Note: the PDK is modified. The flow below ran on ASAP7 with modified .lib files, in which the cells' delays, pin capacitances and power were randomly rescaled. The results are therefore not those of the original ASAP7. The other PDK files (.lef, .gds, wire RC) are unchanged.

===== config.mk =====
export PLATFORM = asap7
export DESIGN_NAME = fb_access_ctrl
export DESIGN_NICKNAME = d
export VERILOG_FILES = /design/src/rtl/fb_access_ctrl.sv
export SDC_FILE = /design/constraint.sdc
export NUM_CORES = 1
export LEC_CHECK = 0
export ABC_CLOCK_PERIOD_IN_PS = 474
export BUFFER_PORTS_ARGS = -buffer_cell BUFx2_ASAP7_75t_R
export CELL_PAD_IN_SITES_DETAIL_PLACEMENT = 1
export CELL_PAD_IN_SITES_GLOBAL_PLACEMENT = 2
export CORE_MARGIN = 1.5
export CORE_UTILIZATION = 35
export CORNER = WC
export DETAILED_ROUTE_END_ITERATION = 8
export PLACE_DENSITY_LB_ADDON = 0.1
export SETUP_SLACK_MARGIN = 15.0
export SLEW_MARGIN = 20
export SYNTH_ARGS = -nofsm -noshare
export SYNTH_HDL_FRONTEND = slang
export SYNTH_SLANG_ARGS = --single-unit
export TNS_END_PERCENT = 30
export WC_NLDM_LIB_FILES = /design/modified/asap7sc7p5t_AO_RVT_SS_nldm_211120.lib /design/modified/asap7sc7p5t_INVBUF_RVT_SS_nldm_220122.lib /design/modified/asap7sc7p5t_OA_RVT_SS_nldm_211120.lib /design/modified/asap7sc7p5t_SIMPLE_RVT_SS_nldm_211120.lib /design/modified/asap7sc7p5t_SEQ_RVT_SS_nldm_220123.lib

===== constraint.sdc =====
# times in ps, capacitances in fF
create_clock -name clka -period 474 [get_ports clka]
set_input_delay 47.4 -clock clka [delete_from_list [all_inputs] [get_ports clka]]
set_output_delay 47.4 -clock clka [all_outputs]
set_load 5 [all_outputs]

===== src/rtl/fb_access_ctrl.sv =====
`default_nettype none
// ============================================================================
// Module  : fb_access_ctrl
// Brief   : Port-A owner of the character frame buffer; arbitrates CPU
//           accesses against a hardware fill (clear) engine, one access/clock.
// Revision: 1.0  initial release
// ============================================================================
module fb_access_ctrl #(
    parameter int ADDR_WIDTH    = 13,
    parameter int ALL_CHAR_SIZE = 7500
) (
    input  logic                  clka,
    input  logic                  reset_a_n,
    input  logic                  cpu_req,
    input  logic                  cpu_we,
    input  logic [ADDR_WIDTH-1:0] cpu_addr,
    input  logic [15:0]           cpu_wdata,
    output logic                  cpu_ack,
    output logic [15:0]           cpu_rdata,
    output logic                  cpu_rvalid,
    input  logic                  clr_start,
    input  logic [15:0]           clr_value,
    output logic                  clr_busy,
    output logic                  clr_done,
    output logic [ADDR_WIDTH-1:0] fb_addr,
    output logic [15:0]           fb_din,
    output logic                  fb_we,
    input  logic [15:0]           fb_dout
);

    localparam logic [ADDR_WIDTH-1:0] LAST_CELL = ADDR_WIDTH'(ALL_CHAR_SIZE - 1);

    typedef enum logic [0:0] {
        ST_IDLE  = 1'b0,
        ST_CLEAR = 1'b1
    } state_t;

    state_t                  state, state_nxt;
    logic [ADDR_WIDTH-1:0]   cnt, cnt_nxt;
    logic [15:0]             clr_val_q, clr_val_nxt;
    logic [ADDR_WIDTH-1:0]   fb_addr_nxt;
    logic [15:0]             fb_din_nxt;
    logic                    fb_we_nxt;
    logic                    cpu_ack_nxt;
    logic                    busy_nxt;
    logic                    done_nxt;
    logic                    rd_issue_nxt;
    logic                    rd_p1;
    logic                    rd_p2;
    logic                    cpu_grant;

    // The ack cycle never re-samples the request, so the CPU gets at most every other slot.
    assign cpu_grant = cpu_req & ~cpu_ack;

    always_comb begin
        state_nxt    = state;
        cnt_nxt      = cnt;
        clr_val_nxt  = clr_val_q;
        fb_addr_nxt  = fb_addr;
        fb_din_nxt   = fb_din;
        fb_we_nxt    = 1'b0;
        cpu_ack_nxt  = 1'b0;
        busy_nxt     = clr_busy;
        done_nxt     = 1'b0;
        rd_issue_nxt = 1'b0;

        if (cpu_grant) begin
            fb_addr_nxt  = cpu_addr;
            fb_din_nxt   = cpu_wdata;
            fb_we_nxt    = cpu_we;
            cpu_ack_nxt  = 1'b1;
            rd_issue_nxt = ~cpu_we;
        end

        case (state)
            ST_IDLE: begin
                if (clr_start) begin
                    state_nxt   = ST_CLEAR;
                    clr_val_nxt = clr_value;
                    cnt_nxt     = '0;
                    busy_nxt    = 1'b1;
                end
            end
            ST_CLEAR: begin
                // The fill only advances in slots the CPU leaves free.
                if (!cpu_grant) begin
                    fb_addr_nxt = cnt;
                    fb_din_nxt  = clr_val_q;
                    fb_we_nxt   = 1'b1;
                    if (cnt == LAST_CELL) begin
                        state_nxt = ST_IDLE;
                        cnt_nxt   = '0;
                        busy_nxt  = 1'b0;
                        done_nxt  = 1'b1;
                    end else begin
                        cnt_nxt = cnt + ADDR_WIDTH'(1);
                    end
                end
            end
            default: begin
                state_nxt = ST_IDLE;
            end
        endcase
    end

    always_ff @(posedge clka or negedge reset_a_n) begin
        if (!reset_a_n) begin
            state     <= ST_IDLE;
            cnt       <= '0;
            clr_val_q <= '0;
            fb_addr   <= '0;
            fb_din    <= '0;
            fb_we     <= 1'b0;
            cpu_ack   <= 1'b0;
            clr_busy  <= 1'b0;
            clr_done  <= 1'b0;
        end else begin
            state     <= state_nxt;
            cnt       <= cnt_nxt;
            clr_val_q <= clr_val_nxt;
            fb_addr   <= fb_addr_nxt;
            fb_din    <= fb_din_nxt;
            fb_we     <= fb_we_nxt;
            cpu_ack   <= cpu_ack_nxt;
            clr_busy  <= busy_nxt;
            clr_done  <= done_nxt;
        end
    end

    // Read return: buffer captures the address one edge after grant, data is registered here on the next.
    always_ff @(posedge clka or negedge reset_a_n) begin
        if (!reset_a_n) begin
            rd_p1      <= 1'b0;
            rd_p2      <= 1'b0;
            cpu_rvalid <= 1'b0;
            cpu_rdata  <= '0;
        end else begin
            rd_p1      <= rd_issue_nxt;
            rd_p2      <= rd_p1;
            cpu_rvalid <= rd_p2;
            if (rd_p2) begin
                cpu_rdata <= fb_dout;
            end
        end
    end

endmodule
`default_nettype wire

===== asap7_excerpts/config.mk =====
# Some lines of asap7/config.mk
# A value set with ?= is a default, which the design's own settings replace.
export DONT_USE_CELLS          = *x1p*_ASAP7* *xp*_ASAP7*
export DONT_USE_CELLS          += SDF* ICG*
export PLACE_DENSITY ?= 0.60
export MIN_ROUTING_LAYER       ?= M2
export MIN_CLK_ROUTING_LAYER   ?= M4
export MAX_ROUTING_LAYER       ?= M7

===== asap7_excerpts/tech.lef =====
# Some lines of asap7/lef/asap7_tech_1x_201209.lef
LAYER M2
  TYPE ROUTING ;
  DIRECTION HORIZONTAL ;
  WIDTH 0.018 ;
  PITCH 0.045 0.036 ;
END M2
LAYER M3
  TYPE ROUTING ;
  DIRECTION VERTICAL ;
  PITCH 0.036 ;
  WIDTH 0.018 ;
END M3
LAYER M4
  TYPE ROUTING ;
  DIRECTION HORIZONTAL ;
  PITCH 0.048 ;
  WIDTH 0.024 ;
END M4
LAYER M5
  TYPE ROUTING ;
  DIRECTION VERTICAL ;
  PITCH 0.048 ;
  WIDTH 0.024 ;
END M5
LAYER M6
  TYPE ROUTING ;
  DIRECTION HORIZONTAL ;
  PITCH 0.064 ;
  WIDTH 0.032 ;
END M6
LAYER M7
  TYPE ROUTING ;
  DIRECTION VERTICAL ;
  PITCH 0.064 ;
  WIDTH 0.032 ;
  TYPE ROUTING ;
  DIRECTION VERTICAL ;
END M7
# Some lines of asap7/lef/asap7sc7p5t_28_R_1x_220121a.lef
SITE asap7sc7p5t
  CLASS CORE ;
  SIZE 0.054 BY 0.270 ;
END asap7sc7p5t

===== asap7_excerpts/setRC.tcl =====
# Some lines of asap7/setRC.tcl
# kohm/um and fF/um, for estimates until the routed wires are extracted.
set_layer_rc -layer M2 -resistance 4.62311E-02 -capacitance 1.84542E-01
set_layer_rc -layer M3 -resistance 3.63251E-02 -capacitance 1.53955E-01
set_layer_rc -layer M4 -resistance 2.03083E-02 -capacitance 1.89434E-01
set_layer_rc -layer M5 -resistance 1.93005E-02 -capacitance 1.71593E-01
set_layer_rc -layer M6 -resistance 1.18619E-02 -capacitance 1.76146E-01
set_layer_rc -layer M7 -resistance 1.25311E-02 -capacitance 1.47030E-01
set_wire_rc -signal -resistance 3.23151E-02 -capacitance 1.73323E-01
set_wire_rc -clock -resistance 5.13971E-02 -capacitance 1.44549E-01

===== asap7_excerpts/modified/cells.lib =====
/* modified .lib: these are not the original PDK's values */
/* Excerpt of the modified library that the flow read. It holds, for a selection of cell families,
   the type with the most instances after synthesis of the first run. It also covers part of the
   worst setup path after layout of the first run. Delay tables are given for some arcs of that
   path, cut to the rows and columns near its slews and loads. Where several tables fit an arc's
   edges, the slowest sets its delay; tables that set no delay on this path are left out. The other
   tables are samples, cut to their first index points. Units and nominal conditions, the same in
   each file, are given once. Everything else is left out. */
/* /design/modified/asap7sc7p5t_AO_RVT_SS_nldm_211120.lib (modified) */
library (asap7sc7p5t_AO_RVT_SS_nldm_211120) {
  delay_model : table_lookup;
  capacitive_load_unit (1,ff);
  leakage_power_unit : "1pW";
  time_unit : "1ps";
  voltage_unit : "1V";
  nom_voltage : 0.63;
  lu_table_template (delay_template_7x7_x1) {
    variable_1 : input_net_transition;
    variable_2 : total_output_net_capacitance;
  }
  power_lut_template (power_template_7x7_x1) {
    variable_1 : input_transition_time;
    variable_2 : total_output_net_capacitance;
  }
  cell (AO21x1_ASAP7_75t_R) {
    area : 0.08748;
    leakage_power () {
      value : 2552.91;
    }
    pin (Y) {
      direction : output;
      function : "(A1 * A2) + (B)";
      timing () {
        related_pin : "A1";
        timing_sense : positive_unate;
        timing_type : combinational;
        cell_rise (delay_template_7x7_x1) {
          index_1 ("5, 10, 20");
          index_2 ("0.72, 1.44");
          values ( \
            "21.0961, 25.5853", \
            "22.1757, 26.6675", \
            "24.2637, 28.7262" \
          );
        }
      }
      internal_power () {
        related_pin : "B";
        when : "(!A1 * !A2)";
        rise_power (power_template_7x7_x1) {
          index_1 ("5, 10, 20");
          index_2 ("0.72, 1.44");
          values ( \
            "0.103209, 0.106595", \
            "0.10022, 0.103736", \
            "0.0947229, 0.0978345" \
          );
        }
      }
    }
    pin (A1) {
      direction : input;
      capacitance : 0.411605;
    }
    pin (A2) {
      direction : input;
      capacitance : 0.422602;
    }
    pin (B) {
      direction : input;
      capacitance : 0.423313;
    }
  }
}
/* /design/modified/asap7sc7p5t_INVBUF_RVT_SS_nldm_220122.lib (modified) */
library (asap7sc7p5t_INVBUF_RVT_SS_nldm_211120) {
  lu_table_template (delay_template_7x7_x1) {
    variable_1 : input_net_transition;
    variable_2 : total_output_net_capacitance;
  }
  power_lut_template (power_template_7x7_x1) {
    variable_1 : input_transition_time;
    variable_2 : total_output_net_capacitance;
  }
  cell (BUFx2_ASAP7_75t_R) {
    area : 0.0729;
    leakage_power () {
      value : 1508.72;
    }
    pin (Y) {
      direction : output;
      function : "A";
      timing () {
        related_pin : "A";
        timing_sense : positive_unate;
        timing_type : combinational;
        cell_rise (delay_template_7x7_x1) {
          index_1 ("5, 10, 20");
          index_2 ("1.44, 2.88, 5.76");
          values ( \
            "18.3053, 22.2786, 29.5241", \
            "19.7281, 23.7192, 30.8901", \
            "22.4228, 26.3778, 33.6299" \
          );
        }
      }
      internal_power () {
        related_pin : "A";
        rise_power (power_template_7x7_x1) {
          index_1 ("5, 10");
          index_2 ("1.44, 2.88, 5.76");
          values ( \
            "0.16569, 0.173237, 0.179143", \
            "0.1634, 0.170693, 0.176662" \
          );
        }
      }
    }
    pin (A) {
      direction : input;
      capacitance : 0.420395;
    }
  }
  cell (INVx1_ASAP7_75t_R) {
    area : 0.04374;
    leakage_power () {
      value : 601.084;
    }
    pin (Y) {
      direction : output;
      function : "!A";
      timing () {
        related_pin : "A";
        timing_sense : negative_unate;
        timing_type : combinational;
        cell_rise (delay_template_7x7_x1) {
          index_1 ("5, 10, 20");
          index_2 ("0.72, 1.44");
          values ( \
            "12.7181, 18.7178", \
            "14.983, 21.0241", \
            "19.4688, 25.6369" \
          );
        }
      }
    }
    pin (A) {
      direction : input;
      capacitance : 0.422499;
    }
  }
}
/* /design/modified/asap7sc7p5t_OA_RVT_SS_nldm_211120.lib (modified) */
library (asap7sc7p5t_OA_RVT_SS_nldm_211120) {
  lu_table_template (delay_template_7x7_x1) {
    variable_1 : input_net_transition;
    variable_2 : total_output_net_capacitance;
  }
  cell (OA211x2_ASAP7_75t_R) {
    area : 0.11664;
    leakage_power () {
      value : 2379.4;
    }
    pin (Y) {
      direction : output;
      function : "(A1 * B * C) + (A2 * B * C)";
    }
    pin (A1) {
      direction : input;
      capacitance : 0.407266;
    }
    pin (A2) {
      direction : input;
      capacitance : 0.433263;
    }
    pin (B) {
      direction : input;
      capacitance : 0.328448;
    }
    pin (C) {
      direction : input;
      capacitance : 0.33764;
    }
  }
  cell (OAI21x1_ASAP7_75t_R) {
    area : 0.11664;
    pin (Y) {
      direction : output;
      function : "(!A1 * !A2) + (!B)";
      timing () {
        related_pin : "B";
        timing_sense : negative_unate;
        timing_type : combinational;
        when : "(!A1 * A2)";
        cell_rise (delay_template_7x7_x1) {
          index_1 ("10, 20, 40");
          index_2 ("0.72, 1.44");
          values ( \
            "10.4022, 12.9421", \
            "13.6521, 16.7424", \
            "18.0212, 22.3373" \
          );
        }
      }
    }
    pin (A1) {
      direction : input;
      capacitance : 0.925416;
    }
    pin (A2) {
      direction : input;
      capacitance : 0.78693;
    }
    pin (B) {
      direction : input;
      capacitance : 1.0508;
    }
  }
}
/* /design/modified/asap7sc7p5t_SIMPLE_RVT_SS_nldm_211120.lib (modified) */
library (asap7sc7p5t_SIMPLE_RVT_SS_nldm_211120) {
  lu_table_template (delay_template_7x7_x1) {
    variable_1 : input_net_transition;
    variable_2 : total_output_net_capacitance;
  }
  cell (AND2x2_ASAP7_75t_R) {
    area : 0.08748;
    leakage_power () {
      value : 2393.97;
    }
    pin (Y) {
      direction : output;
      function : "(A * B)";
      timing () {
        related_pin : "A";
        timing_sense : positive_unate;
        timing_type : combinational;
        cell_rise (delay_template_7x7_x1) {
          index_1 ("5, 10");
          index_2 ("1.44, 2.88, 5.76");
          values ( \
            "32.5813, 39.1143, 50.6207", \
            "34.2232, 40.7529, 52.2674" \
          );
        }
      }
    }
    pin (A) {
      direction : input;
      capacitance : 0.398271;
    }
    pin (B) {
      direction : input;
      capacitance : 0.436445;
    }
  }
  cell (NAND2x1_ASAP7_75t_R) {
    area : 0.08748;
    leakage_power () {
      value : 1376.87;
    }
    pin (Y) {
      direction : output;
      function : "(!A) + (!B)";
      timing () {
        related_pin : "A";
        timing_sense : negative_unate;
        timing_type : combinational;
        cell_rise (delay_template_7x7_x1) {
          index_1 ("5, 10");
          index_2 ("0.72, 1.44, 2.88");
          values ( \
            "14.7943, 19.4853, 28.6698", \
            "16.4193, 21.1507, 30.3732" \
          );
        }
      }
    }
    pin (A) {
      direction : input;
      capacitance : 0.702923;
    }
    pin (B) {
      direction : input;
      capacitance : 0.702577;
    }
  }
  cell (NOR2x1_ASAP7_75t_R) {
    area : 0.08748;
    leakage_power () {
      value : 1839.44;
    }
    pin (Y) {
      direction : output;
      function : "(!A * !B)";
      timing () {
        related_pin : "A";
        timing_sense : negative_unate;
        timing_type : combinational;
        cell_rise (delay_template_7x7_x1) {
          index_1 ("5, 10");
          index_2 ("0.72, 1.44, 2.88");
          values ( \
            "18.6859, 24.917, 37.2433", \
            "20.8729, 27.1503, 39.5272" \
          );
        }
      }
    }
    pin (A) {
      direction : input;
      capacitance : 0.911999;
    }
    pin (B) {
      direction : input;
      capacitance : 0.926984;
    }
  }
  cell (OR3x1_ASAP7_75t_R) {
    area : 0.08748;
    leakage_power () {
      value : 1550.24;
    }
    pin (Y) {
      direction : output;
      function : "(A) + (B) + (C)";
      timing () {
        related_pin : "A";
        timing_sense : positive_unate;
        timing_type : combinational;
        cell_fall (delay_template_7x7_x1) {
          index_1 ("20, 40, 80");
          index_2 ("0.72, 1.44");
          values ( \
            "45.8203, 51.6768", \
            "51.6966, 57.5168", \
            "61.6785, 67.9894" \
          );
        }
      }
      timing () {
        related_pin : "B";
        timing_sense : positive_unate;
        timing_type : combinational;
        cell_fall (delay_template_7x7_x1) {
          index_1 ("40, 80, 160");
          index_2 ("0.72, 1.44, 2.88");
          values ( \
            "52.9701, 58.8368, 68.3662", \
            "60.9187, 67.0212, 76.8918", \
            "72.362, 78.7735, 88.9801" \
          );
        }
      }
    }
    pin (A) {
      direction : input;
      capacitance : 0.527212;
    }
    pin (B) {
      direction : input;
      capacitance : 0.490467;
    }
    pin (C) {
      direction : input;
      capacitance : 0.490967;
    }
  }
  cell (OR3x2_ASAP7_75t_R) {
    area : 0.10206;
    pin (Y) {
      direction : output;
      function : "(A) + (B) + (C)";
      timing () {
        related_pin : "C";
        timing_sense : positive_unate;
        timing_type : combinational;
        cell_fall (delay_template_7x7_x1) {
          index_1 ("20, 40, 80");
          index_2 ("2.88, 5.76, 11.52");
          values ( \
            "67.6388, 78.4252, 96.1481", \
            "71.5105, 82.2691, 100.012", \
            "78.6327, 89.4487, 107.23" \
          );
        }
      }
    }
    pin (A) {
      direction : input;
      capacitance : 0.52775;
    }
    pin (B) {
      direction : input;
      capacitance : 0.48841;
    }
    pin (C) {
      direction : input;
      capacitance : 0.516764;
    }
  }
  cell (OR4x1_ASAP7_75t_R) {
    area : 0.10206;
    pin (Y) {
      direction : output;
      function : "(A) + (B) + (C) + (D)";
      timing () {
        related_pin : "D";
        timing_sense : positive_unate;
        timing_type : combinational;
        cell_fall (delay_template_7x7_x1) {
          index_1 ("10, 20, 40, 80");
          index_2 ("0.72, 1.44, 2.88");
          values ( \
            "61.3847, 68.073, 78.7771", \
            "63.2873, 69.9843, 80.6851", \
            "66.6653, 73.3701, 84.0626", \
            "72.4763, 79.2666, 89.998" \
          );
        }
      }
    }
    pin (A) {
      direction : input;
      capacitance : 0.531828;
    }
    pin (B) {
      direction : input;
      capacitance : 0.489485;
    }
    pin (C) {
      direction : input;
      capacitance : 0.485619;
    }
    pin (D) {
      direction : input;
      capacitance : 0.503948;
    }
  }
  cell (TIEHIx1_ASAP7_75t_R) {
    area : 0.04374;
    leakage_power () {
      value : 1.39936;
    }
    pin (H) {
      direction : output;
      function : "1";
    }
  }
  cell (XNOR2x1_ASAP7_75t_R) {
    area : 0.17496;
    leakage_power () {
      value : 2525.96;
    }
    pin (Y) {
      direction : output;
      function : "(A * B) + (!A * !B)";
      timing () {
        related_pin : "A";
        timing_sense : positive_unate;
        timing_type : combinational;
        when : "B";
        cell_rise (delay_template_7x7_x1) {
          index_1 ("5, 10, 20");
          index_2 ("0.72, 1.44, 2.88");
          values ( \
            "33.9999, 38.0966, 44.8115", \
            "35.7282, 39.7298, 46.6906", \
            "39.8639, 43.7179, 50.5155" \
          );
        }
      }
    }
    pin (A) {
      direction : input;
      capacitance : 1.40703;
    }
    pin (B) {
      direction : input;
      capacitance : 1.41594;
    }
  }
}
/* /design/modified/asap7sc7p5t_SEQ_RVT_SS_nldm_220123.lib (modified) */
library (asap7sc7p5t_SEQ_RVT_SS_nldm_220123) {
  lu_table_template (delay_template_7x7) {
    variable_1 : input_net_transition;
    variable_2 : total_output_net_capacitance;
  }
  power_lut_template (passive_power_template_7x1) {
    variable_1 : input_transition_time;
  }
  cell (DFFASRHQNx1_ASAP7_75t_R) {
    area : 0.37908;
    leakage_power () {
      value : 5646.19;
    }
    pin (QN) {
      direction : output;
      function : "IQN";
      timing () {
        related_pin : "CLK";
        timing_sense : non_unate;
        timing_type : rising_edge;
        cell_fall (delay_template_7x7) {
          index_1 ("20, 40");
          index_2 ("2.88, 5.76");
          values ( \
            "83.1691, 98.7833", \
            "88.4237, 104.027" \
          );
        }
      }
    }
    pin (CLK) {
      direction : input;
      capacitance : 0.451341;
      internal_power () {
        when : "(!D * !RESETN * !SETN * !QN)";
        rise_power (passive_power_template_7x1) {
          index_1 ("5, 10");
          values ( \
            "0.396941, 0.394002" \
          );
        }
      }
    }
    pin (D) {
      direction : input;
      capacitance : 0.548923;
    }
    pin (RESETN) {
      direction : input;
      capacitance : 0.732186;
    }
    pin (SETN) {
      direction : input;
      capacitance : 1.06747;
    }
    ff (IQN,IQNN) {
      clear : "!SETN";
      clocked_on : "CLK";
      next_state : "!D";
      preset : "!RESETN";
    }
  }
}

(results with the modified .lib)
* After elaboration in Yosys (flattened, before gate mapping)
Index checks and enable logic that the tools add are counted.
** Storage, ports and cells
- Word-level logic and storage cells :: 51
- Output and inout port bits :: 50
- Register bits after elaboration :: 82
- Input port bits :: 66
** Operators by class
- Add/subtract/negate cells :: 1
- Muxes and demuxes :: 26
- Bitwise operators :: 4
- Equal/unequal tests :: 4
- Reduce and logical (&&, ||, !) cells :: 3
** Operators with widths (count)
- 13-bit 2-to-1 mux :: 6
- 16-bit 2-to-1 mux :: 3
- 13-bit one-hot mux with 2 select lines :: 1
- 1-bit 2-to-1 mux :: 14
- 13-bit by 1-bit adder with 13-bit output (second input constant) :: 1
- 13-bit equality test (second input constant) :: 1
- 2-bit inequality test (second input constant) :: 2
- 1-bit one-hot mux with 2 select lines :: 2
- 2-bit AND reduction :: 2
- 1-bit inverter :: 3
- 3-bit AND reduction :: 1
- 2-bit by 1-bit inequality test with 1-bit output (second input constant) :: 1
- 1-bit AND :: 1

* Logic depth before layout (Yosys ltp)
Gate-level depths: netlist of the first run.
- Word-level depth :: 5
- Depth in mapped cells :: 7
- Depth with buffers taken out :: 5

* Least setup slack after synthesis of the first run
Ideal clock, no wire load.
- Path type :: register to register
- Start point :: register cnt[4]
- End point :: register cnt[12]
- Data arrival time :: 350.3 ps
- Data required time :: 445.0 ps
- Setup time :: 29.0 ps
- Path slack :: 94.7 ps
- Path buffers :: 0
- Stages on the path, launching flop included :: 6
- Clock period less this slack :: 379.3 ps
- Cells stage by stage :: DFFASRHQNx1 > OR3x1 > OR3x2 > OR3x1 > OR4x1 > OAI21x1
** On the way
- Word-level cells in the longest chain between the ends :: 4
- Elaborated cells on any way between the ends :: 5
- Those cells by class :: add/sub (1); eq/ne (1); mux (3)
** Ends and longest elaborated chain
- start: declaration :: RTL line 39 : logic [ADDR_WIDTH-1:0] cnt, cnt_nxt;
- start signal: assignment :: RTL line 119 : cnt <= cnt_nxt;
- 13-bit by 1-bit adder with 13-bit output / 13-bit equality test (equally long branches) :: RTL line 96, 90
- 13-bit 2-to-1 mux (*) :: RTL line 90 : if (cnt == LAST_CELL) begin
- 13-bit 2-to-1 mux (*) :: RTL line 86 : if (!cpu_grant) begin
- 13-bit one-hot mux with 2 select lines (*) :: RTL line 75 : case (state)
Mark *: on every way between the ends. The rest lies on a longest branch, timed or not. The select of a mux whose other input is x is not followed.
A chain may end at the register's enable or synchronous reset.

* Worst setup path in the final report of the first run
- Start point :: register cnt[0]
- End point :: register cnt[12]
Same word-level chain as after synthesis.

* The excerpt's cells in the synthesized netlist of the first run
** Instances and area
- DFFASRHQNx1 :: count 82, area 31.085 sq um
- BUFx2 :: count 73, area 5.322 sq um
- INVx1 :: count 66, area 2.887 sq um
- AO21x1 :: count 58, area 5.074 sq um
- NAND2x1 :: count 49, area 4.287 sq um
- OA211x2 :: count 35, area 4.082 sq um
- AND2x2 :: count 19, area 1.662 sq um
- OR3x1 :: count 9, area 0.787 sq um
- NOR2x1 :: count 7, area 0.612 sq um
- OAI21x1 :: count 3, area 0.350 sq um
- XNOR2x1 :: count 1, area 0.175 sq um
- OR3x2 :: count 1, area 0.102 sq um
- OR4x1 :: count 1, area 0.102 sq um
- TIEHIx1 :: count 1, area 0.044 sq um
- other types (9) :: count 33, area 3.426 sq um
- total :: count 438, area 59.997 sq um

* Slew, load and delay along the final worst setup path of the first run
Loads are pin plus wire capacitance. Wire resistance can move a delay away from a plain table lookup.
** Launch
- Path type :: register to register
- Clock arrival at the launching flip-flop :: 67.0 ps
** Arcs
- DFFASRHQNx1 :: pins CLK->QN, transitions rise->fall, wire delay to the input 0.0 ps, slew at the input 30.6 ps, fanout 6, load capacitance 4.09 fF, arc delay 92.4 ps, output arrival 159.4 ps
- OR3x1 :: pins A->Y, transitions fall->fall, wire delay to the input 0.3 ps, slew at the input 56.2 ps, fanout 2, load capacitance 1.21 fF, arc delay 59.8 ps, output arrival 219.5 ps
- OR3x2 :: pins C->Y, transitions fall->fall, wire delay to the input 0.1 ps, slew at the input 26.0 ps, fanout 7, load capacitance 5.09 fF, arc delay 76.8 ps, output arrival 296.4 ps
- OR3x1 :: pins B->Y, transitions fall->fall, wire delay to the input 0.1 ps, slew at the input 46.1 ps, fanout 2, load capacitance 1.44 fF, arc delay 60.1 ps, output arrival 356.6 ps
- OR4x1 :: pins D->Y, transitions fall->fall, wire delay to the input 0.1 ps, slew at the input 28.0 ps, fanout 1, load capacitance 1.18 fF, arc delay 68.9 ps, output arrival 425.6 ps
- OAI21x1 :: pins B->Y, transitions fall->rise, wire delay to the input 0.1 ps, slew at the input 28.8 ps, fanout 1, load capacitance 0.63 fF, arc delay 15.1 ps, output arrival 440.8 ps
** At the end point
- Data arrival time :: 440.9 ps
- Data required time :: 516.4 ps
- Path slack :: 75.5 ps

(results with the modified .lib)
==> key figures, run 1 <==
Layout
  • Layout net count: 688
  • Final non-filler cell total: 723
  • Share of layout cells above drive strength 1: 41.63%
  • Area Growth Syn to Fin: 25.25%
  • # diodes: 0

Yosys
  • Ys async rst share: 100.0%
  • Cells after synthesis: 438
  • Ys flop type: DFFASRHQNx1
  • Register area share after synthesis: 51.81%
  • Unique masters post-synth: 23
  • YS warnings: 1
  • Post-synth top cells: DFFASRHQNx1, BUFx2, INVx1
  • Yosys top cell by area: DFFASRHQNx1
  • Avg Cell Area, Syn: 0.1370 um2
  • Most numerous cell in the Yosys netlist: DFFASRHQNx1
  • Mapped Area: 60.00 um2
  • Top post-synthesis cells by area: DFFASRHQNx1, BUFx2, AO21x1, NAND2x1, OA211x2
  • Seq cells post-synth: 82
  • Post-synth top area share: 51.81%

Floorplanning
  • # rows: 48
  • Core area: 169.4 um2
  • Die Ht: 16.09 um
  • DIE AREA: 259.0 um2
  • Initial Util: 35.43%
  • I/O pin count: 116
  • Die X: 16.09 um

Global routing
  • Gr usage total: 6.579%
  • Vias in the first global route: 4175
  • Grt ovf: 0
  • First-pass GRT wire length: 2.188 mm
  • Largest net degree at the start of global routing: 44

Clock network
  • Worst-Skew Late Latency: 67 ps
  • Cts bufs inserted: 9
  • Setup Buffers After CTS: 0
  • CTS tree: done
  • Clock Tree Buf Depth: 2
  • Clock transition at the registers of the reported paths: 31 ps
  • Clk Tree Root Cell: BUFx4
  • Clk sinks: 82
  • H-tree levels: 3

Power
  • Pint: 455.7 uW
  • Net Sw Frac: 23.74%
  • Clock group share of total power: 20.3%
  • Flop pwr share: 53.7%
  • Overall power: 598.7 uW
  • Sw Pwr: 142.2 uW
  • Leak: 0.7915 uW
  • VDD IR max: 1.998 mV
  • Combinational share of power: 26.0%
  • Power per cell area: 7967 nW/um2

Routing
  • Routed wire length: 1.403 mm
  • Routed Antenna Nets: 0
  • Total number of vias: 4292
  • DRC: 0
  • Starting DRT DRC Count: 76
  • Vias/cell: 5.936
  • Wire length per cell: 1.941 um
  • Pre-Repair DR Iteration Count: 3

Worst setup path
  • Worst path required time: 516 ps
  • Setup Crit Path Kind: reg2reg
  • CP bufs+invs: 0
  • CP startpoint kind: flop
  • Crit. Startpoint: cnt[0]
  • Crit Path Max Fanout: 7
  • Crit end category: flop
  • Slowest-stage cell, CP: DFFASRHQNx1
  • CP peak stage delay: 92 ps
  • Largest delay contributor family on the critical path: simple AND/OR/NAND/NOR gates
  • Critical path, cell by cell: OR3x1 -> OR3x2 -> OR3x1 -> OR4x1 -> OAI21x1
  • Crit path top cell by count: OR3x1
  • Worst EP arrival: 441 ps
  • Worst R2R Start: cnt[0]

Timing
  • RSZ-0062 raised after global routing: no
  • Highest achievable clock rate: 2510 MHz
  • Min cycle time layout: 398.5 ps
  • Setup TNS: 0 ps
  • Relative slew margins: 48.73%
  • Final setup skew: 4.920 ps
  • Final Setup Violations: 0
  • Max-slew violations: 0
  • Worst Tran Pin Value: 164.1 ps
  • Final worst path period share: 84.07%
  • Final hold vios: 0

Placed design
  • # placed instances: 664
  • DP Wirelength: 1.015 mm
  • GPL Wtd Cong: 0.5288
  • I/O Buffers: 115

Run
  • Max-cap violation count: 0

Min path
  • Worst Hold Class: in2reg
  • Hold_sp: cpu_addr[12]

Outcome
  • Run status: finished, final reports clean
layout by cell type, fill, tap and decap left out, drive strengths merged:
cell	netlist	final
OR2	4	4
OA22	1	1
AO21	58	58
AND3	5	5
AOI21	3	3
OAI21	3	3
XNOR2	1	1
NOR2	8	8
DFFASRHQN	82	82
OA21	15	15
AND2	19	19
NAND2	49	49
INV	66	69
BUF	75	180
TIEHI	1	82
OR4	1	1
OR3	10	10
OR5	2	2
OA211	35	35
registers in the layout, summed over array words and instances (netlist names):
register and count:
clr_val_q 16, cpu_rdata 16, fb_din 16, clr_busy 1, cpu_ack 1, clr_done 1
rd_p1 1, fb_addr 13, rd_p2 1, fb_we 1, cnt 13, cpu_rvalid 1
state 1
final cells by class:
type	instances	area [um2]
clock inverter	3	0.2624
tie	82	3.587
fill	1167	94.22
tap	96	2.799
clock buffer	13	1.691
sequential	82	31.08
timing repair buffer	167	12.38
multi-input combinational	214	20.43
inverter	66	2.916
per-stage QoR:
stage	utilization, %	hold WS, ps	worst slack, ps	instance area (um2)
final	44.37	5.377	75.53	75.15
after global routing	44.37	0.1790	66.37	75.15
after CTS	42.99	0.01390	76.21	72.81
after detailed placement	41.37	56.91	78.78	70.06
after global placement	41.37	55.47	82.21	70.06
after floorplan	-	25.93	94.71	63.54
logic make-up (layout without fill, tap and decap cells):
kind of cell | Yosys count | after routing | synth area share, %
buffers and inverters | 141 | 249 | 14.07
DFF | 82 | 82 | 51.81
other | 1 | 82 | 0.07290
xor gates and xnor gates | 1 | 1 | 0.2916
AOI/OAI and AO/OA | 115 | 115 | 19.22
and+or+nand+nor | 98 | 98 | 14.53
routing by layer:
| layer | vias to the layer above | GRT usage (%) | wire length (um) |
|---|---|---|---|
| M3 | 192 | 12.66 | 680 |
| M5 | 0 | 3.384 | 93 |
| M6 | 0 | 0 | 0 |
| M1 | 1633 | - | - |
| M7 | - | 0 | 0 |
| M2 | 2382 | 14.15 | 541 |
| M4 | 85 | 2.100 | 88 |
repair_timing:
item                                   4_1_cts  5_1_grt
hold buffers                                11       32
endpoints found under the hold margin       11       35
resized for setup                            0        0
power by group through the flow:
stage	Sequential (uW)	Combinational (uW)	Clock, uW
after floorplan	325	135	0
after global placement	327	150	0
after detailed placement	328	151	0
after CTS	322	153	124
after global routing	323	163	129
final	322	156	121
final timing paths:
path	endpoint	slack [ps]	cells past startpoint
setup / recovery	cnt[12]	76	5
hold / removal	fb_addr[12]	5	2
setup reg to reg	cnt[12]	76	5
hold reg to reg	rd_p2	56	1
max in group asynchronous	clr_val_q[5]	326	3
min in group asynchronous	cpu_rdata[9]	11	2
Power figures use the tool's default switching activity.
==> run 2, diff against run 1 <==
--- a/config.mk
+++ b/config.mk
@@ -5,7 +5,8 @@
 export SDC_FILE = /design/constraint.sdc
 export NUM_CORES = 1
 export LEC_CHECK = 0
-export ABC_CLOCK_PERIOD_IN_PS = 474
+export ABC_AREA = 1
+export ABC_CLOCK_PERIOD_IN_PS = 410
 export BUFFER_PORTS_ARGS = -buffer_cell BUFx2_ASAP7_75t_R
 export CELL_PAD_IN_SITES_DETAIL_PLACEMENT = 1
 export CELL_PAD_IN_SITES_GLOBAL_PLACEMENT = 2
==> constraint.sdc (replaced) <==
# times in ps, capacitances in fF
create_clock -name clka -period 410 [get_ports clka]
set_input_delay 41 -clock clka [delete_from_list [all_inputs] [get_ports clka]]
set_output_delay 41 -clock clka [all_outputs]
set_load 5 [all_outputs]
(results with the modified .lib)
==> key figures, run 2 <==
Outcome
  • Run status: finished, final reports clean (unchanged)

Routing
  • DR WL M3: 700 um (was 680 um)
  • Wire length per cell: 2.031 um (was 1.941 um)
  • Vias/cell: 5.989 (was 5.936)
  • Routed M4 length: 118 um (was 88 um)
  • Pre-Repair DR Iteration Count: 3 (unchanged)
  • Wl on M2: 579 um (was 541 um)
  • DRC: 0 (unchanged)
  • Routed Antenna Nets: 0 (unchanged)
  • Total number of vias: 4312 (was 4292)
  • Starting DRT DRC Count: 118 (was 76)
  • Routed wire length: 1.462 mm (was 1.403 mm)

Layout
  • Share of layout cells above drive strength 1: 36.70% (was 41.63%)
  • Register Area: 31.08 um2 (unchanged)
  • Most frequent cells in the layout: BUFx2, INVx1, DFFASRHQNx1, TIEHIx1, AO21x1 (was BUFx2, DFFASRHQNx1, TIEHIx1)
  • # diodes: 0 (unchanged)
  • Most common cell after layout, fill and taps aside: BUFx2 (unchanged)
  • Top Registers: clr_val_q x16, cpu_rdata x16, fb_din x16 (unchanged)
  • Area Growth Syn to Fin: 23.01% (was 25.25%)
  • Layout net count: 685 (was 688)
  • Area of the multi-input gates: 20.91 um2 (was 20.43 um2)
  • # fillers: 1154 (was 1167)

Placed design
  • GPL Wtd Cong: 0.5295 (was 0.5288)
  • I/O Buffers: 115 (unchanged)
  • DP Wirelength: 1.092 mm (was 1.015 mm)

Worst setup path
  • Worst path required time: 470 ps (was 516 ps)
  • Crit end category: flop (unchanged)
  • CP startpoint kind: flop (unchanged)
  • Worst r2r path cells: 5 (unchanged)
  • Worst EP arrival: 402 ps (was 441 ps)
  • Setup Crit Path Kind: reg2reg (unchanged)
  • Crit Path Max Fanout: 22 (was 7)

Yosys
  • Top post-synthesis cells by area: DFFASRHQNx1, BUFx2, AO21x1, INVx1, AO32x1 (was DFFASRHQNx1, BUFx2, AO21x1, NAND2x1, OA211x2)
  • Mapped Area: 61.53 um2 (was 60.00 um2)
  • Register area share after synthesis: 50.52% (was 51.81%)
  • Cells after synthesis: 447 (was 438)
  • Post-synth top area share: 50.52% (was 51.81%)
  • Ys flop type: DFFASRHQNx1 (unchanged)
  • Post-synth top cells: INVx1, DFFASRHQNx1, BUFx2 (was DFFASRHQNx1, BUFx2, INVx1)
  • YS warnings: 1 (unchanged)
  • Ys async rst share: 100.0% (unchanged)
  • Unique masters post-synth: 30 (was 23)
  • Yosys top cell by area: DFFASRHQNx1 (unchanged)
  • Most numerous cell in the Yosys netlist: INVx1 (was DFFASRHQNx1)
  • Avg Cell Area, Syn: 0.1376 um2 (was 0.1370 um2)
  • Seq cells post-synth: 82 (unchanged)

Clock network
  • Clk Tree Root Cell: BUFx4 (unchanged)
  • Worst-Skew Late Latency: 67 ps (about the same)
  • Resized Gates After CTS: 0 (unchanged)
  • Clk sinks: 82 (unchanged)
  • Setup Buffers After CTS: 0 (unchanged)
  • H-tree levels: 3 (unchanged)
  • Clock transition at the registers of the reported paths: 31 ps (about the same)
  • Clock Tree Buf Depth: 2 (unchanged)
  • Number of hold buffers added after cts: 21 (was 11)
  • Cts bufs inserted: 9 (unchanged)
  • CTS tree: done (unchanged)

Global routing
  • Grt ovf: 0 (unchanged)
  • First-pass GRT wire length: 2.244 mm (was 2.188 mm)
  • Largest net degree at the start of global routing: 48 (was 44)
  • Gr usage total: 6.728% (was 6.579%)
  • Vias in the first global route: 4259 (was 4175)

Power
  • Leak: 0.7814 uW (was 0.7915 uW)
  • VDD IR max: 1.954 mV (was 1.998 mV)
  • Power per cell area: 9384 nW/um2 (was 7967 nW/um2)
  • Overall power: 710.2 uW (was 598.7 uW)

Min path
  • Worst Hold Class: in2async (was in2reg)

Floorplanning
  • Die X: 16.26 um (was 16.09 um)
  • DIE AREA: 264.3 um2 (was 259.0 um2)
  • # rows: 48 (unchanged)
  • Core area: 171.5 um2 (was 169.4 um2)
  • I/O pin count: 116 (unchanged)
  • Initial Util: 35.88% (was 35.43%)
  • Die Ht: 16.26 um (was 16.09 um)

Run
  • Max-cap violation count: 0 (unchanged)

Timing
  • Highest achievable clock rate: 2922 MHz (was 2510 MHz)
  • Final hold slack: 5.790 ps (was 5.377 ps)
  • Setup TNS: 0 ps (unchanged)
  • Final hold vios: 0 (unchanged)
  • Final setup skew: 4.672 ps (was 4.920 ps)
  • RSZ-0062 raised after global routing: no (unchanged)
  • Final Setup Violations: 0 (unchanged)
  • Worst Tran Pin Value: 140.1 ps (was 164.1 ps)
  • Max-slew violations: 0 (unchanged)
  • Min cycle time layout: 342.2 ps (was 398.5 ps)
  • Relative slew margins: 56.23% (was 48.73%)
  • Final worst path period share: 83.47% (was 84.07%)
==> run 2: cell count changes in the layout (fill, tap and decap cells not counted), moves of 7 or more <==
cell	delta
NAND2x1	-21
OR3x1	-8
AO32x1	+27
NAND2x2	+7
OA211x2	-35
INVx1	+21
INVx2	+7
NAND3x1	+8
BUFx2	-22
AO21x1	-7
==> run 2: kinds of logic after synthesis <==
group	Yosys count	share of synthesized area, %
buffers and inverters	164	15.43
AOI/OAI and AO/OA	115	19.64
and+or+nand+nor	84	14.05
DFF	82	50.52
xor gates and xnor gates	1	0.2844
other	1	0.07109
==> run 2: stage by stage <==
step           setup WS [ps]  utilization, %  instances  area [um2]
6_report               67.77           44.14        720       75.68
5_1_grt                52.68           44.14        720       75.68
4_1_cts                66.07           44.14        720       75.68
3_5_place_dp           69.27           42.16        683       72.29
3_3_place_gp           75.73           42.16        683       72.29
2_1_floorplan          109.1               -        528       65.07
==> run 2: final cells by class <==
class | count | area share (%)
Sequential cell | 82 | 41.07
Tie cell | 82 | 4.739
Clock buffer | 13 | 2.081
Timing Repair Buffer | 144 | 14.12
Multi-Input combinational cell | 200 | 27.62
Clock inverter | 3 | 0.3853
Tap cell | 96 | 3.699
Inverter | 100 | 6.280
==> run 2: critical path, stage by stage, from the launching register on <==
cell         delay [ps]
DFFASRHQNx1          91
INVx2                43
AND2x4               67
INVx3                36
OR3x1                57
AND2x2               40
==> run 2: layer usage <==
metal  vias to the layer above  part of all wire, %  global-route usage (%)
M7                           -                    0                       0
M6                           0                    0                       0
M5                           0                  4.3                   2.330
M4                          63                  8.1                   2.401
M3                         222                   48                   13.45
M2                        2394                   40                   14.64
M1                        1633                    -                       -
==> run 2: worst paths after layout <==
kind | endpoint | slack [ps] | start
max in group asynchronous | fb_addr[2] | 289 | reset_a_n
min in group clka | cpu_rdata[5] | 7 | fb_dout[5]
worst min register to register | rd_p2 | 54 | rd_p1
worst min-delay path | fb_din[4] | 6 | reset_a_n
worst max register to register | cnt[4] | 68 | state
worst max-delay path | cnt[4] | 68 | state
==> run 2: where the power goes <==
part,total [uW],switching [uW],internal (uW)
logic,201,104,96.0
clock network,135,64.4,70.2
registers,375,17.8,357
total,710,186,523
==> run 3, diff against run 2 <==
--- a/config.mk
+++ b/config.mk
@@ -5,8 +5,8 @@
 export SDC_FILE = /design/constraint.sdc
 export NUM_CORES = 1
 export LEC_CHECK = 0
-export ABC_AREA = 1
-export ABC_CLOCK_PERIOD_IN_PS = 410
+export ABC_AREA = 0
+export ABC_CLOCK_PERIOD_IN_PS = 330
 export BUFFER_PORTS_ARGS = -buffer_cell BUFx2_ASAP7_75t_R
 export CELL_PAD_IN_SITES_DETAIL_PLACEMENT = 1
 export CELL_PAD_IN_SITES_GLOBAL_PLACEMENT = 2
==> constraint.sdc (replaced) <==
# times in ps, capacitances in fF
create_clock -name clka -period 330 [get_ports clka]
set_input_delay 33 -clock clka [delete_from_list [all_inputs] [get_ports clka]]
set_output_delay 33 -clock clka [all_outputs]
set_load 5 [all_outputs]
(results with the modified .lib)
==> key figures, run 3 (synthesis gave the netlist of run 1 again) <==
Clock network
  • Clk sinks: 82 (unchanged)
  • H-tree levels: 3 (unchanged)
  • Worst-Skew Late Latency: 67 ps (about the same)
  • Clk Tree Root Cell: BUFx4 (unchanged)
  • CTS tree: done (unchanged)
  • Clock transition at the registers of the reported paths: 31 ps (about the same)
  • Clock Tree Buf Depth: 2 (unchanged)
  • Cts bufs inserted: 9 (unchanged)

Worst setup path
  • RR Endpoint: cnt[9] (was cnt[4])
  • Worst path required time: 391 ps (was 470 ps)
  • Worst R2R Start: cnt[2] (was state)
  • Worst r2r path cells: 6 (was 5)
  • Crit end category: flop (unchanged)
  • Setup Crit Path Kind: reg2reg (unchanged)
  • Crit Path Max Fanout: 3 (was 22)
  • CP startpoint kind: flop (unchanged)
  • R2R setup slack: -25 ps (was 68 ps)
  • Worst EP arrival: 416 ps (was 402 ps)

Layout
  • Most common cell after layout, fill and taps aside: BUFx2 (unchanged)
  • Final core occ: 47.14% (was 44.14%)
  • Top Registers: clr_val_q x16, cpu_rdata x16, fb_din x16 (unchanged)
  • # diodes: 0 (unchanged)
  • Share of layout cells above drive strength 1: 46.32% (was 36.70%)
  • Area Growth Syn to Fin: 33.07% (was 23.01%)
  • Layout net count: 741 (was 685)
  • Final instance area: 79.84 um2 (was 75.68 um2)
  • Most frequent cells in the layout: BUFx2, DFFASRHQNx1, TIEHIx1 (was BUFx2, INVx1, DFFASRHQNx1, TIEHIx1, AO21x1)

Routing
  • Routed Antenna Nets: 0 (unchanged)
  • DRC: 0 (unchanged)
  • Pre-Repair DR Iteration Count: 4 (was 3)
  • Starting DRT DRC Count: 136 (was 118)
  • Total number of vias: 4491 (was 4312)
  • Highest metal used: M5 (unchanged)
  • Vias/cell: 5.787 (was 5.989)
  • Routed M4 length: 72 um (was 118 um)
  • Routed wire length: 1.450 mm (was 1.462 mm)
  • Wire length per cell: 1.869 um (was 2.031 um)
  • Wl on M2: 547 um (was 579 um)
  • DR WL M3: 717 um (was 700 um)

Run
  • Max-cap violation count: 0 (unchanged)

Floorplanning
  • DIE AREA: 259.0 um2 (was 264.3 um2)
  • I/O pin count: 116 (unchanged)
  • # rows: 48 (unchanged)
  • Die X: 16.09 um (was 16.26 um)
  • Initial Util: 35.43% (was 35.88%)
  • Die Ht: 16.09 um (was 16.26 um)
  • Core area: 169.4 um2 (was 171.5 um2)

Min path
  • Worst Hold Class: in2async (unchanged)

Outcome
  • Run status: finished with violations (was finished, final reports clean)
  • Failing checks: negative hold slack, negative setup slack

Timing
  • Min cycle time layout: 355.3 ps (was 342.2 ps)
  • Final worst path period share: 107.7% (was 83.47%)
  • Max-slew violations: 0 (unchanged)
  • Highest achievable clock rate: 2815 MHz (was 2922 MHz)
  • Final Setup Violations: 11 (was 0)
  • Final hold vios: 2 (was 0)
  • RSZ-0062 raised after global routing: yes (was no)
  • Relative slew margins: 46.65% (was 56.23%)
  • Final setup skew: 4.676 ps (was 4.672 ps)
  • Final hold slack: -5.239 ps (was 5.790 ps)
  • Worst Tran Pin Value: 170.7 ps (was 140.1 ps)
  • Final setup margin: -25.29 ps (was 67.77 ps)

Global routing
  • Grt ovf: 0 (unchanged)
  • First-pass GRT wire length: 2.317 mm (was 2.244 mm)
  • Vias in the first global route: 4683 (was 4259)
  • Largest net degree at the start of global routing: 39 (was 48)
  • Gr usage total: 6.940% (was 6.728%)

Power
  • VDD IR max: 2.635 mV (was 1.954 mV)
  • Power per cell area: 11250 nW/um2 (was 9384 nW/um2)
  • Overall power: 898.4 uW (was 710.2 uW)
  • Leak: 0.8666 uW (was 0.7814 uW)

Placed design
  • Dpl ws: -27.91 ps (was 69.27 ps)
  • I/O Buffers: 115 (unchanged)
  • Area after DPL: 72.48 um2 (was 72.29 um2)
  • DP Wirelength: 1.037 mm (was 1.092 mm)
  • GPL Wtd Cong: 0.5582 (was 0.5295)
==> run 3: cell types whose count changed in the layout (fill, tap and decap cells not counted), sizes merged, moves of 4 or more <==
cell / previous run / this run
NAND3: 8 / 0
OA21: 19 / 15
OR3: 1 / 10
NAND2: 35 / 49
INV: 103 / 69
NOR2: 12 / 8
AO32: 27 / 0
OA211: 0 / 35
AO21: 51 / 58
BUF: 157 / 233
==> run 3: repair_timing <==
item | 4_1_cts | 5_1_grt
gates cloned | 0 | 0
pin swaps | 15 | 5
hold endpoints to repair | 96 | 0
setup endpoints to repair | 13 | 20
hold buffers | 61 | 0
setup buffers | 1 | 9
resized for setup | 2 | 1
==> run 3: layout make-up <==
cell class,count,area [um2]
inverter,66,2.916
fill,1198,89.52
timing repair buffer,220,17.01
tie,82,3.587
tap,96,2.799
sequential,82,31.08
multi-input combinational,214,20.48
clock buffer,13,1.691
clock inverter,3,0.2624
==> run 3: per-layer routing <==
layer  up-vias  global-route usage (%)
M1        1739                       -
M2        2466                   14.29
M3         196                   14.12
M4          90                   1.695
M5           0                   3.788
M6           0                       0
M7           -                       0
==> run 3: through the flow <==
step                cells  setup TNS [ps]
floorplan             519          -226.4
global placement      689          -140.5
detailed placement    689          -187.7
CTS                   767          -154.4
global route          776          -264.9
finish                776          -161.4
==> run 3: power breakdown <==
part           switching [uW]  internal (uW)  total, uW  leakage (uW)
combinational             115            153        269         0.563
clock                    81.2           93.7        175        0.0281
sequential               14.5            440        455         0.275
==> run 3: critical path: stages, from the launching register on <==
cell         delay, ps
DFFASRHQNx1         71
OR3x1               58
OR3x2               67
BUFx6f              23
OR3x1               49
OA211x2             52
AO21x1              29
==> run 3: worst max path at each step <==
stage	start	end	slack, ps	cells past startpoint
after floorplan	cnt[4]	cnt[9]	-49	6
after global placement	cnt[5]	cnt[8]	-23	6
after detailed placement	cnt[5]	cnt[9]	-28	6
after CTS	cnt[2]	cnt[9]	-23	6
after global routing	cnt[0]	cnt[9]	-33	6
final	cnt[2]	cnt[9]	-25	6
